$ cat src/rtl/serial_receiver_pkg.sv
`default_nettype none
// ============================================================================
// Package  : serial_receiver_pkg
// Brief    : Shared word geometry and receive-FSM state encoding for the
//            serial link (transmit and receive sides).
// Revision : 1.0 - initial release
// ============================================================================
package serial_receiver_pkg;

    localparam int c_data_width = 8;
    localparam int c_addr_width = 4;

    localparam int             c_state_w   = 2;
    localparam logic [1:0]     c_st_idle   = 2'd0;
    localparam logic [1:0]     c_st_shift  = 2'd1;
    localparam logic [1:0]     c_st_write  = 2'd2;
    localparam logic [1:0]     c_st_ack    = 2'd3;

endpackage
`default_nettype wire

$ cat src/rtl/rx_shift_reg.sv
`default_nettype none
// ============================================================================
// Module   : rx_shift_reg
// Brief    : MSB-first serial-to-parallel shift register with bit counter and
//            terminal-count flag for the last bit of a word.
// Revision : 1.0 - initial release
// ============================================================================
module rx_shift_reg
    import serial_receiver_pkg::*;
#(
    parameter int DATA_WIDTH = c_data_width
) (
    input  logic                  clk,
    input  logic                  rst,
    input  logic                  shift_en,
    input  logic                  clear,
    input  logic                  serial_in,
    output logic [DATA_WIDTH-1:0] word,
    output logic [3:0]            Q,
    output logic                  tc_bit
);

    logic [DATA_WIDTH-1:0] r_word;
    logic [3:0]            r_q;
    logic                  w_tc;

    assign w_tc = shift_en && (r_q == 4'(DATA_WIDTH - 1));

    always_ff @(posedge clk) begin
        if (rst) begin
            r_word <= '0;
            r_q    <= '0;
        end else if (clear) begin
            r_word <= '0;
            r_q    <= '0;
        end else if (shift_en) begin
            r_word <= {r_word[DATA_WIDTH-2:0], serial_in};
            r_q    <= w_tc ? 4'd0 : r_q + 4'd1;
        end
    end

    assign word   = r_word;
    assign Q      = r_q;
    assign tc_bit = w_tc;

endmodule
`default_nettype wire

$ cat src/rtl/serial_receiver.sv
`default_nettype none
// ============================================================================
// Module   : serial_receiver
// Brief    : Receives MSB-first serial words, writes each into RAM at an
//            auto-incrementing address and acknowledges the sender.
// Revision : 1.0 - initial release
// ============================================================================
module serial_receiver
    import serial_receiver_pkg::*;
#(
    parameter int DATA_WIDTH = c_data_width,
    parameter int ADDR_WIDTH = c_addr_width
) (
    input  logic                  clk,
    input  logic                  rst,
    input  logic                  transmit,
    input  logic                  transmit_data,
    output logic                  shift_enable,
    output logic [3:0]            Q,
    output logic                  tc_bit,
    output logic                  write_enable,
    output logic [ADDR_WIDTH-1:0] ram_addr,
    output logic [DATA_WIDTH-1:0] ram_data,
    output logic                  received_n,
    output logic                  frame_err,
    output logic                  done
);

    logic [c_state_w-1:0]  r_state;
    logic [c_state_w-1:0]  w_next_state;
    logic                  w_shift_en;
    logic                  w_abort;
    logic                  w_we;
    logic                  w_ack;
    logic                  w_tc;
    logic [DATA_WIDTH-1:0] w_word;
    logic [3:0]            w_q;
    logic [DATA_WIDTH-1:0] r_ram_data;
    logic [ADDR_WIDTH-1:0] r_ram_addr;
    logic                  r_done;

    rx_shift_reg #(
        .DATA_WIDTH (DATA_WIDTH)
    ) u_shift_reg (
        .clk       (clk),
        .rst       (rst),
        .shift_en  (w_shift_en),
        .clear     (w_abort),
        .serial_in (transmit_data),
        .word      (w_word),
        .Q         (w_q),
        .tc_bit    (w_tc)
    );

    always_ff @(posedge clk) begin
        if (rst) begin
            r_state <= c_st_idle;
        end else begin
            r_state <= w_next_state;
        end
    end

    always_comb begin
        w_next_state = r_state;
        w_shift_en   = 1'b0;
        w_abort      = 1'b0;
        w_we         = 1'b0;
        w_ack        = 1'b0;
        case (r_state)
            c_st_idle: begin
                if (transmit) begin
                    w_shift_en   = 1'b1;
                    w_next_state = c_st_shift;
                end
            end
            c_st_shift: begin
                if (transmit) begin
                    w_shift_en = 1'b1;
                    if (w_tc) begin
                        w_next_state = c_st_write;
                    end
                end else begin
                    w_abort      = 1'b1;
                    w_next_state = c_st_idle;
                end
            end
            c_st_write: begin
                w_we         = 1'b1;
                w_next_state = c_st_ack;
            end
            c_st_ack: begin
                w_ack        = 1'b1;
                w_next_state = c_st_idle;
            end
            default: begin
                w_next_state = c_st_idle;
            end
        endcase
    end

    // Word, address and sticky wrap flag; done rises on the write to the top address.
    always_ff @(posedge clk) begin
        if (rst) begin
            r_ram_data <= '0;
            r_ram_addr <= '0;
            r_done     <= 1'b0;
        end else begin
            if (w_we) begin
                r_ram_data <= w_word;
                if (&r_ram_addr) begin
                    r_done <= 1'b1;
                end
            end
            if (w_ack) begin
                r_ram_addr <= r_ram_addr + ADDR_WIDTH'(1);
            end
        end
    end

    // Strobes are masked by rst so a reset cycle never produces a partial transaction.
    assign shift_enable = w_shift_en & ~rst;
    assign tc_bit       = w_tc & ~rst;
    assign write_enable = w_we & ~rst;
    assign frame_err    = w_abort & ~rst;
    assign received_n   = ~w_ack | rst;
    assign Q            = w_q;
    assign ram_addr     = r_ram_addr;
    assign ram_data     = w_we ? w_word : r_ram_data;
    assign done         = r_done;

endmodule
`default_nettype wire

$ cat config.mk
export PLATFORM = ihp-sg13g2
export DESIGN_NAME = serial_receiver
export DESIGN_NICKNAME = d
export VERILOG_FILES = /design/src/rtl/serial_receiver_pkg.sv /design/src/rtl/rx_shift_reg.sv /design/src/rtl/serial_receiver.sv
export SDC_FILE = /design/constraint.sdc
export NUM_CORES = 1
export LEC_CHECK = 0
export BUFFER_PORTS_ARGS = -buffer_cell sg13g2_buf_2
export CAP_MARGIN = 30
export CORE_UTILIZATION = 54
export CTS_CLUSTER_DIAMETER = 60
export DETAILED_ROUTE_END_ITERATION = 8
export GPL_ROUTABILITY_DRIVEN = 0
export GPL_TIMING_DRIVEN = 0
export PLACE_DENSITY = 0.8
export SLEW_MARGIN = 20
export SYNTH_ARGS = -nofsm -noshare
export SYNTH_HDL_FRONTEND = slang
export SYNTH_SLANG_ARGS = --single-unit
$ cat constraint.sdc
create_clock -name clk -period 1.18 [get_ports clk]
set_clock_uncertainty 0.15 [all_clocks]
set_input_delay 0.059 -clock clk [delete_from_list [all_inputs] [get_ports clk]]
set_output_delay 0.059 -clock clk [all_outputs]
set_load 0.1 [all_outputs]
==> results of run 1 <==
## cells by family after synthesis
group / Yosys count
AO/OA/AOI/OAI: 17
XOR/XNOR: 5
flip-flops: 27
other: 1
AND/OR/NAND/NOR: 51
buffers and inverters: 13
multiplexers: 8
## worst max path at each step
stage / end / slack, ns / depth (start not counted) / startpoint
final: ram_data[5] / -0.03 / 5 / r_state[0]
after global routing: tc_bit / -0.12 / 4 / r_state[1]
after CTS: tc_bit / -0.07 / 6 / r_state[1]
after detailed placement: ram_data[4] / -0.16 / 6 / r_state[1]
after global placement: tc_bit / 0.06 / 4 / r_state[1]
after floorplan: tc_bit / -0.28 / 2 / u_shift_reg.Q[3]
## final cells by class
| class | count | area (sq um) | share of cell area (%) |
|---|---|---|---|
| sequential | 27 | 1340 | 39.2 |
| multi-input combinational | 81 | 904 | 26.5 |
| timing repair buffer | 56 | 791 | 23.2 |
| tie | 27 | 196 | 5.75 |
| buffer | 6 | 79.8 | 2.34 |
| clock buffer | 7 | 59.9 | 1.76 |
| inverter | 7 | 38.1 | 1.12 |
| clock inverter | 1 | 5.44 | 0.160 |
## worst reg2reg max path, stage delays in order (launching register included)
cell and delay [ns]:
dfrbpq_2 0.23, buf_4 0.09, buf_8 0.07, nand2b_2 0.12
o21ai_1 0.10, buf_2 0.11, buf_8 0.08, buf_8 0.08
a21oi_1 0.03
## layer usage
| layer | vias to the layer above | global-route usage [%] | part of all wire, % |
|---|---|---|---|
| Metal5 | - | 0 | 0 |
| Metal4 | 0 | 0.751 | 6.3 |
| Metal3 | 43 | 10.4 | 38 |
| Metal2 | 538 | 19.7 | 55 |
| Metal1 | 578 | - | - |
## synthesized netlist by cell type, drive strengths merged (2+ instances only)
master and instances:
a21oi 11, and2 9, buf 6, dfrbpq 27
inv 7, mux2 8, nand2 18, nand2b 5
nand4 3, nor2 7, nor3 3, o21ai 5
xnor2 2, xor2 3
## registers in the layout, summed over array words and instances (netlist names)
signal,flops
done,1
r_ram_data,8
r_state,2
ram_addr,4
u_shift_reg.Q,4
u_shift_reg.word,8
## placed cells by master (no fill, tap or decap), drive strengths merged
cell type,count
nor3,3
inv,8
and2,9
dfrbpq,27
nand3b,1
nand2b,5
nand4,3
or4,1
mux2,8
nand2,18
dlygate4sd3,3
a221oi,1
a21oi,11
xnor2,2
nor4,1
or3,1
nor2b,1
tiehi,27
nor2,7
o21ai,5
xor2,3
buf,66
nand3,1
## timing repair
action	in CTS	in global routing
resized for setup	40	17
pin swaps	4	4
endpoints found under the setup margin	29	26
hold buffers	3	0
hold endpoints to repair	5	0
setup buffers	18	7
## stage by stage
stage | setup WS (ns) | utilization (%) | total power (uW) | cells
final | -0.0274 | 87.6 | 1680 | 212
after global placement | 0.0580 | 70.4 | 1360 | 173
after floorplan | -0.277 | - | 1340 | 148
after CTS | -0.0733 | 85.1 | 1670 | 208
after global routing | -0.123 | 87.6 | 1730 | 212
after detailed placement | -0.164 | 71.7 | 1370 | 180
## power groups by stage
| stage | registers [uW] | clock network [uW] | logic, uW |
|---|---|---|---|
| detailed placement | 1270 | 0 | 95.5 |
| global route | 1240 | 338 | 147 |
| CTS | 1240 | 297 | 123 |
| global placement | 1270 | 0 | 89.8 |
| finish | 1250 | 295 | 137 |
| floorplan | 1290 | 0 | 50.8 |
==> run metrics, run 1 <==
Hold Path Origin=rst; DIE AREA=0.00998 sq mm; outcome=finished, violations left; DR iter-0 viols=80; family with the most delay on the worst path=buffers and inverters; Sw Pwr=282 uW; post-route Metal2 wirelength=2810 um; clock latency on the worst-skew pair=0.22 ns; hold path depth=4; Worst EP required=0.97 ns; Flop pwr share=74.3%; detailed placer's ending HPWL=3130 um; Placement Rows=16; clock power share=17.6%; deepest clock path buffer count=2; CP bufs+invs=3; Mapped Cells=122; Hold Fails Final Rpt=0; mean routed wirelength per cell=23.9 um; crit path launch type=register; area share of and/or/nand/nor cells after synthesis=19.8%; max_slew headroom=91.4%; maximum vdd drop=0.00319 V; nets@finish=215; Die Height=99.9 um; vias in the first global route=1152; syn_area_per_cell=18.6 sq um; DP Area=0.00279 sq mm; RSZ-0062 raised after global routing=yes; initial antenna violation count=0; routed wl Metal4=318 um; final setup violation count=8; Synth area leaders=dfrbpq_1 58%, mux2_1 6.4%, nand2_1 5.7%; routed vias=1159; Yosys top cell area share=58.1%; WL final=5070 um; setup total negative slack=-0.118 ns; violated checks=negative setup slack; Power Density=492 mW/mm^2; Comb power frac=8.2%; Num CTS Buffers=5; clock slew at reported path FFs=0.09 ns; main combinational cell family by area after synthesis=simple AND/OR/NAND/NOR gates; largest net degree at the start of global routing=9; Max Cap Viol=0; Max stage delay cell, worst path=dfrbpq_2; via/cell ratio=5.47; Final Max Slew Viols=0; WHS Endpoint=r_ram_data[5]; CP Max Fanout=7; Yosys cell types=25; first-pass GRT wire length=7590 um; Max Freq=828 MHz; CTS tree=done; remaining antenna violation count after routing=0; share of cells above drive strength 1=34.9%; top_reg_cell synth=dfrbpq_1; Fillers=120; GRT Util Overall=7.40%; synthesized cell area=0.00228 sq mm; max-fanout violation count=0; drt pass-1 iters=4; Metal3 wire len=1940 um; worst hold slack=0.0302 ns; sw frac=16.8%; cell-internal power=1400 uW; Congestion Overflow GR=0; Well Taps=0; Ports=26; Synth area leader=dfrbpq_1; worst r2r src=r_state[1]; critical path class=reg -> out; Post-Layout Inst Area=0.00341 sq mm; Hold Crit Class=in -> reg; Core Area=0.00389 sq mm; Starting Density=58.5%; xor-xnor portion of the synthesized cell area=3.19%; slew at the pin closest to its max-slew limit=0.216 ns; synthesis-to-layout area growth=49.8%; CTS H-tree lvls=2; clock root cell=buf_2; critical path, cell by cell=nand2b_2, buf_8, buf_16, mux2_2, buf_16; FF-to-FF setup slack=0.01 ns; mux share of post-synthesis cell area=6.38%; I/O Buffers=25; Period Utilization, post-route=102%; CP Data Arrival Time=1.00 ns; post-route minimum period=1.21 ns; Seq/Total Area, Yosys=58.1%; Sink Count=27; Yosys reg bits=27; reg-to-reg endpoint=u_shift_reg.word[4]; R2R depth=8; DRC violations left=0; CP Capture Type=primary output; most used cell, CP=buf_16; antenna cells=0; Compound-Gate Fraction of Synth Area=7.02%; yosys synthesis warning count=1; leakage=0.0646 uW; Die W=99.9 um; post-route setup slack=-0.0274 ns; slowest stage delay, CP=0.22 ns
Power figures use the tool's default switching activity.
==> run 2, diff against run 1 <==
--- a/config.mk
+++ b/config.mk
@@ -13,6 +13,7 @@
 export GPL_ROUTABILITY_DRIVEN = 0
 export GPL_TIMING_DRIVEN = 0
 export PLACE_DENSITY = 0.8
+export REMOVE_ABC_BUFFERS = 1
 export SLEW_MARGIN = 20
 export SYNTH_ARGS = -nofsm -noshare
 export SYNTH_HDL_FRONTEND = slang
==> run 2 against run 1 <==
Sequential share of layout area rose by 3.8 points. Design area fell by 9.4%. Combinational power fell by 22%. The run now ends clean. Largest power group unchanged. Via count fell by 12%. Critical path depth fell by 1. Largest cell class unchanged. Flip-flop and latch count did not move. Clock power fell by 9.8%.
==> run metrics, run 2 (synthesis results as in run 1) <==
outcome=complete, no violations; CTS H-tree lvls=2 (unchanged); detailed placer's ending HPWL=3170 um (+1.3%); most frequent cells in the layout=27 x tiehi, 25 x dfrbpq_1, 20 x buf_2, 17 x nand2_1, 14 x buf_1; GRT Util Overall=6.46% (-0.94 points); Power Density=523 mW/mm^2 (+6.4%); initial antenna violation count=0 (unchanged); Num CTS Buffers=5 (unchanged); max-fanout violation count=0 (unchanged); WL final=4210 um (-17%); clock latency on the worst-skew pair=0.21 ns (about the same); RSZ-0062 raised after global routing=yes; Starting Density=58.5% (unchanged); Placement Rows=16 (unchanged); Period Utilization, post-route=98.7% (-3.6 points); Core Area=0.00389 sq mm (unchanged); dpl ws=-0.118 ns (+0.0462 ns); CP Data Arrival Time=0.96 ns (-0.04 ns); vias in the first global route=1023 (-11%); clock power share=16.4% (-1.2 points); clock root cell=buf_2; clock slew at reported path FFs=0.07 ns (-0.02 ns); cell-internal power=1360 uW (-2.7%); via/cell ratio=5.19 (-5.0%); routed vias=1018 (-12%); critical path class=reg -> out; CTS tree=done; antenna cells=0 (unchanged); share of cells above drive strength 1=23.0% (-12 points); first-pass GRT wire length=6610 um (-13%); drt pass-1 iters=4 (unchanged); remaining antenna violation count after routing=0 (unchanged); mean routed wirelength per cell=21.5 um (-10%); maximum vdd drop=0.00350 V (+9.8%); DR iter-0 viols=47 (-41%); Hold Fails Final Rpt=0 (unchanged); leakage=0.0731 uW (+13%); Comb power frac=6.6% (-1.6 points); slew at the pin closest to its max-slew limit=0.215 ns (-0.00158 ns); DIE AREA=0.00998 sq mm (unchanged); crit path launch type=register; synthesis-to-layout area growth=35.8%; DRC violations left=0 (unchanged); Flop pwr share=77.0% (+2.7 points); Sink Count=27 (unchanged); Well Taps=0 (unchanged); I/O Buffers=25 (unchanged); post-route minimum period=1.16 ns (-0.0427 ns); largest net degree at the start of global routing=9 (unchanged); Max Freq=859 MHz (+3.7%); Worst EP required=0.97 ns (about the same); Final Max Slew Viols=0 (unchanged); CP Capture Type=primary output; Hold Crit Class=in -> reg; fin cells=196 (-7.5%); CP Max Fanout=6 (-1); nets@finish=201 (-6.5%); commonest non-fill, non-tap cell in the layout=tiehi; post-route setup slack=0.0154 ns (+0.0427 ns); sw frac=16.1% (-0.75 points); final setup violation count=0 (-8); Die Height=99.9 um (unchanged); placed cell count=176 (-2.2%); Congestion Overflow GR=0 (unchanged); max_slew headroom=91.4% (about the same); Max Cap Viol=0 (unchanged); Ports=26 (unchanged); deepest clock path buffer count=2 (unchanged); Die W=99.9 um (unchanged); Sw Pwr=260 uW (-7.9%)
-- run 2: cell types whose count changed in the layout (fill, tap and decap cells not counted), sizes merged --
cell / previous run / this run
buf: 66 / 50
-- run 2: final timing paths --
check                   start                  end  slack [ns]  cells after the start
max                r_state[1]               tc_bit        0.02                      4
min                  transmit  u_shift_reg.word[5]       0.008                      4
max reg2reg        r_state[0]     u_shift_reg.Q[1]        0.06                      5
min reg2reg  u_shift_reg.Q[3]     u_shift_reg.Q[3]        0.15                      2
-- run 2: repair_timing --
item,in CTS,in global routing
hold buffers,3,0
endpoints found under the setup margin,20,15
gates resized for setup,33,8
setup buffers,9,4
hold endpoints to repair,4,0
pin swaps,1,1
-- run 2: area by class of cell --
| type | count | area, sq um |
|---|---|---|
| Sequential cell | 27 | 1330 |
| Multi-Input combinational cell | 81 | 851 |
| Fill cell | 158 | 800 |
| Timing Repair Buffer | 48 | 628 |
| Tie cell | 27 | 196 |
| Clock buffer | 5 | 45.4 |
| Inverter | 7 | 38.1 |
| Clock inverter | 1 | 5.44 |
-- run 2: stage by stage --
stage / cell area (sq um) / utilization, % / total power [uW] / hold WS [ns] / setup TNS [ns]
final: 3090 / 79.4 / 1620 / 0.00848 / 0
after floorplan: 2380 / - / 1330 / -0.0383 / -2.78
after global placement: 2610 / 67.1 / 1350 / 0.0839 / -0.644
after global routing: 3090 / 79.4 / 1660 / 0.0177 / -0.165
after detailed placement: 2680 / 68.8 / 1360 / 0.0592 / -1.48
after CTS: 3040 / 78.2 / 1620 / 0.000584 / -0.244
-- run 2: power groups by stage --
stage | clock network (uW) | logic, uW | registers, uW
after global placement | 0 | 79.4 | 1270
after floorplan | 0 | 39.6 | 1290
after detailed placement | 0 | 87.7 | 1270
after CTS | 275 | 104 | 1240
final | 266 | 107 | 1240
after global routing | 303 | 116 | 1240
-- run 2: critical path: stages, from the launching register on --
cell and delay, ns:
dfrbpq_2 0.23, nand2b_2 0.13, buf_8 0.09, nor4_2 0.15, buf_8 0.15
-- run 2: routing by layer --
| layer | track usage (%) | vias to the layer above | routed length, um |
|---|---|---|---|
| Metal2 | 18.7 | 432 | 2380 |
| Metal4 | 0 | 0 | 234 |
| Metal3 | 8.48 | 41 | 1590 |
| Metal1 | - | 545 | - |
| Metal5 | 0 | - | 0 |
==> run 3, diff against run 2 <==
==> constraint.sdc (replaced) <==
create_clock -name clk -period 1.18 [get_ports clk]
set_clock_uncertainty 0.15 [all_clocks]
set_input_delay 0.059 -clock clk [delete_from_list [all_inputs] [get_ports clk]]
set_output_delay 0.059 -clock clk [all_outputs]
set_load 0.005 [all_outputs]
==> run 3 against run 2 <==
Design area fell by 3.7%. Register-to-register slack about the same. Cell count grew 0.51%. First-iteration DRC count increased by 77%. Flip-flop and latch count unchanged. Clock power up 2%. Critical path depth rose by 2. Setup slack better by 0.013 ns. Combinational power down 26%.
==> run metrics, run 3 (synthesis results as in run 1) <==
outcome=complete, no violations; antenna cells=0 (unchanged); final setup violation count=0 (unchanged); Max stage delay cell, worst path=dfrbpq_2; clock slew at reported path FFs=0.08 ns (about the same); Final Max Slew Viols=0 (unchanged); share of cells above drive strength 1=23.4% (+0.39 points); clock power share=17.0% (+0.6 points); leakage=0.0738 uW (+1.1%); most frequent cells in the layout=32 x buf_2, 27 x tiehi, 25 x dfrbpq_1, 17 x nand2_1, 14 x buf_1; maximum vdd drop=0.00349 V (-0.18%); synthesis-to-layout area growth=30.8%; nets@finish=202 (+0.50%); GRT Util Overall=6.58% (+0.12 points); DR iter-0 viols=83 (+77%); CP Max Fanout=7 (+1); PnR Total Power=1590 uW (-1.5%); Flop pwr share=78.1% (+1.1 points); Comb power frac=5.0% (-1.6 points); Starting Density=58.5% (unchanged); largest net degree at the start of global routing=9 (unchanged); DRC violations left=0 (unchanged); Period Utilization, post-route=97.6% (-1.1 points); mean routed wirelength per cell=22.0 um (+2.5%); Congestion Overflow GR=0 (unchanged); CP Capture Type=primary output; slowest stage delay, CP=0.21 ns (-0.02 ns); via/cell ratio=5.16 (-0.70%); clock latency on the worst-skew pair=0.21 ns (about the same); remaining antenna violation count after routing=0 (unchanged); placed cell count=176 (unchanged); vias in the first global route=1024 (+0.098%); RSZ-0062 raised after global routing=yes; fin cells=197 (+0.51%); Hold Fails Final Rpt=0 (unchanged); post-route minimum period=1.15 ns (-0.0128 ns); commonest non-fill, non-tap cell in the layout=buf_2; first-pass GRT wire length=6720 um (+1.7%); Hold Crit Class=in -> reg; initial antenna violation count=0 (unchanged); Max Freq=868 MHz (+1.1%); CTS H-tree lvls=2 (unchanged); Core Area=0.00389 sq mm (unchanged); deepest clock path buffer count=2 (unchanged); max_slew headroom=92.3% (+0.88 points); I/O Buffers=25 (unchanged); cell-internal power=1360 uW (about the same); Placement Rows=16 (unchanged); Worst EP required=0.97 ns (about the same); Sw Pwr=237 uW (-8.9%); Ports=26 (unchanged); CTS tree=done; sw frac=14.8% (-1.2 points); clock root cell=buf_2; Well Taps=0 (unchanged); Num CTS Buffers=5 (unchanged); slew at the pin closest to its max-slew limit=0.193 ns (-0.0220 ns); Power Density=536 mW/mm^2 (+2.3%); DIE AREA=0.00998 sq mm (unchanged); crit path launch type=register; Sink Count=27 (unchanged); CTS Hold Bufs=3 (unchanged); WL final=4330 um (+3.0%); CP Data Arrival Time=0.94 ns (-0.02 ns); Die Height=99.9 um (unchanged); drt pass-1 iters=4 (unchanged); critical path, cell by cell=buf_8, nand2b_2, buf_1, buf_8, nor2_2, buf_2; Max Cap Viol=0 (unchanged); detailed placer's ending HPWL=3170 um (unchanged); critical path class=reg -> out; Die W=99.9 um (unchanged); most used cell, CP=buf_8; max-fanout violation count=0 (unchanged); routed vias=1016 (-0.20%)
## run 3: changes by cell type in the layout (fill, tap and decap cells not counted), sizes merged
cell  change
buf       +1
## run 3: metal layers
metal	wire length [um]	vias up	track usage (%)
Metal1	-	551	-
Metal2	2590	445	19.2
Metal3	1610	20	8.48
Metal4	137	0	0
Metal5	0	-	0
## run 3: final timing paths
path	from	endpoint	slack [ns]	depth (start not counted)
worst min-delay path	transmit	u_shift_reg.word[5]	0.008	4
worst min register to register	u_shift_reg.Q[3]	u_shift_reg.Q[3]	0.15	2
worst max register to register	r_state[1]	u_shift_reg.Q[2]	0.05	6
worst max-delay path	r_state[1]	shift_enable	0.03	6
## run 3: timing repair
action | CTS | global route
endpoints found under the setup margin | 15 | 17
cloned | 0 | 0
resized for setup | 11 | 9
endpoints found under the hold margin | 4 | 1
pin swaps | 1 | 0
setup buffers | 4 | 8
## run 3: power groups by stage
stage | Clock, uW | Combinational (uW) | Sequential (uW)
after global placement | 0 | 50.3 | 1270
after detailed placement | 0 | 58.7 | 1270
after global routing | 312 | 88.2 | 1240
after floorplan | 0 | 30.8 | 1270
after CTS | 275 | 70.5 | 1240
final | 270 | 79.4 | 1240
## run 3: cell type report
type                       count  area [sq um]
sequential                    27          1330
fill                         176           914
multi-input combinational     81           851
timing repair buffer          49           513
tie                           27           196
clock buffer                   5          45.4
inverter                       7          38.1
clock inverter                 1          5.44
## run 3: worst max-delay path, delay by kind of cell (launching register included)
kind / cells / cell delay (ns)
DFF: 1 / 0.21
buffers and inverters: 4 / 0.35
and+or+nand+nor: 2 / 0.17
## run 3: per-stage QoR
stage               utilization, %  hold WS, ns  setup WS, ns  setup TNS, ns  area, sq um
floorplan                        -      -0.0383         0.138              0         2380
global placement              67.1       0.0839       -0.0748         -0.585         2610
detailed placement            68.8       0.0592       -0.0999         -0.813         2680
CTS                           73.4      0.00246        0.0134              0         2850
global route                  76.5     -0.00669       -0.0419         -0.277         2980
finish                        76.5      0.00780        0.0282              0         2980
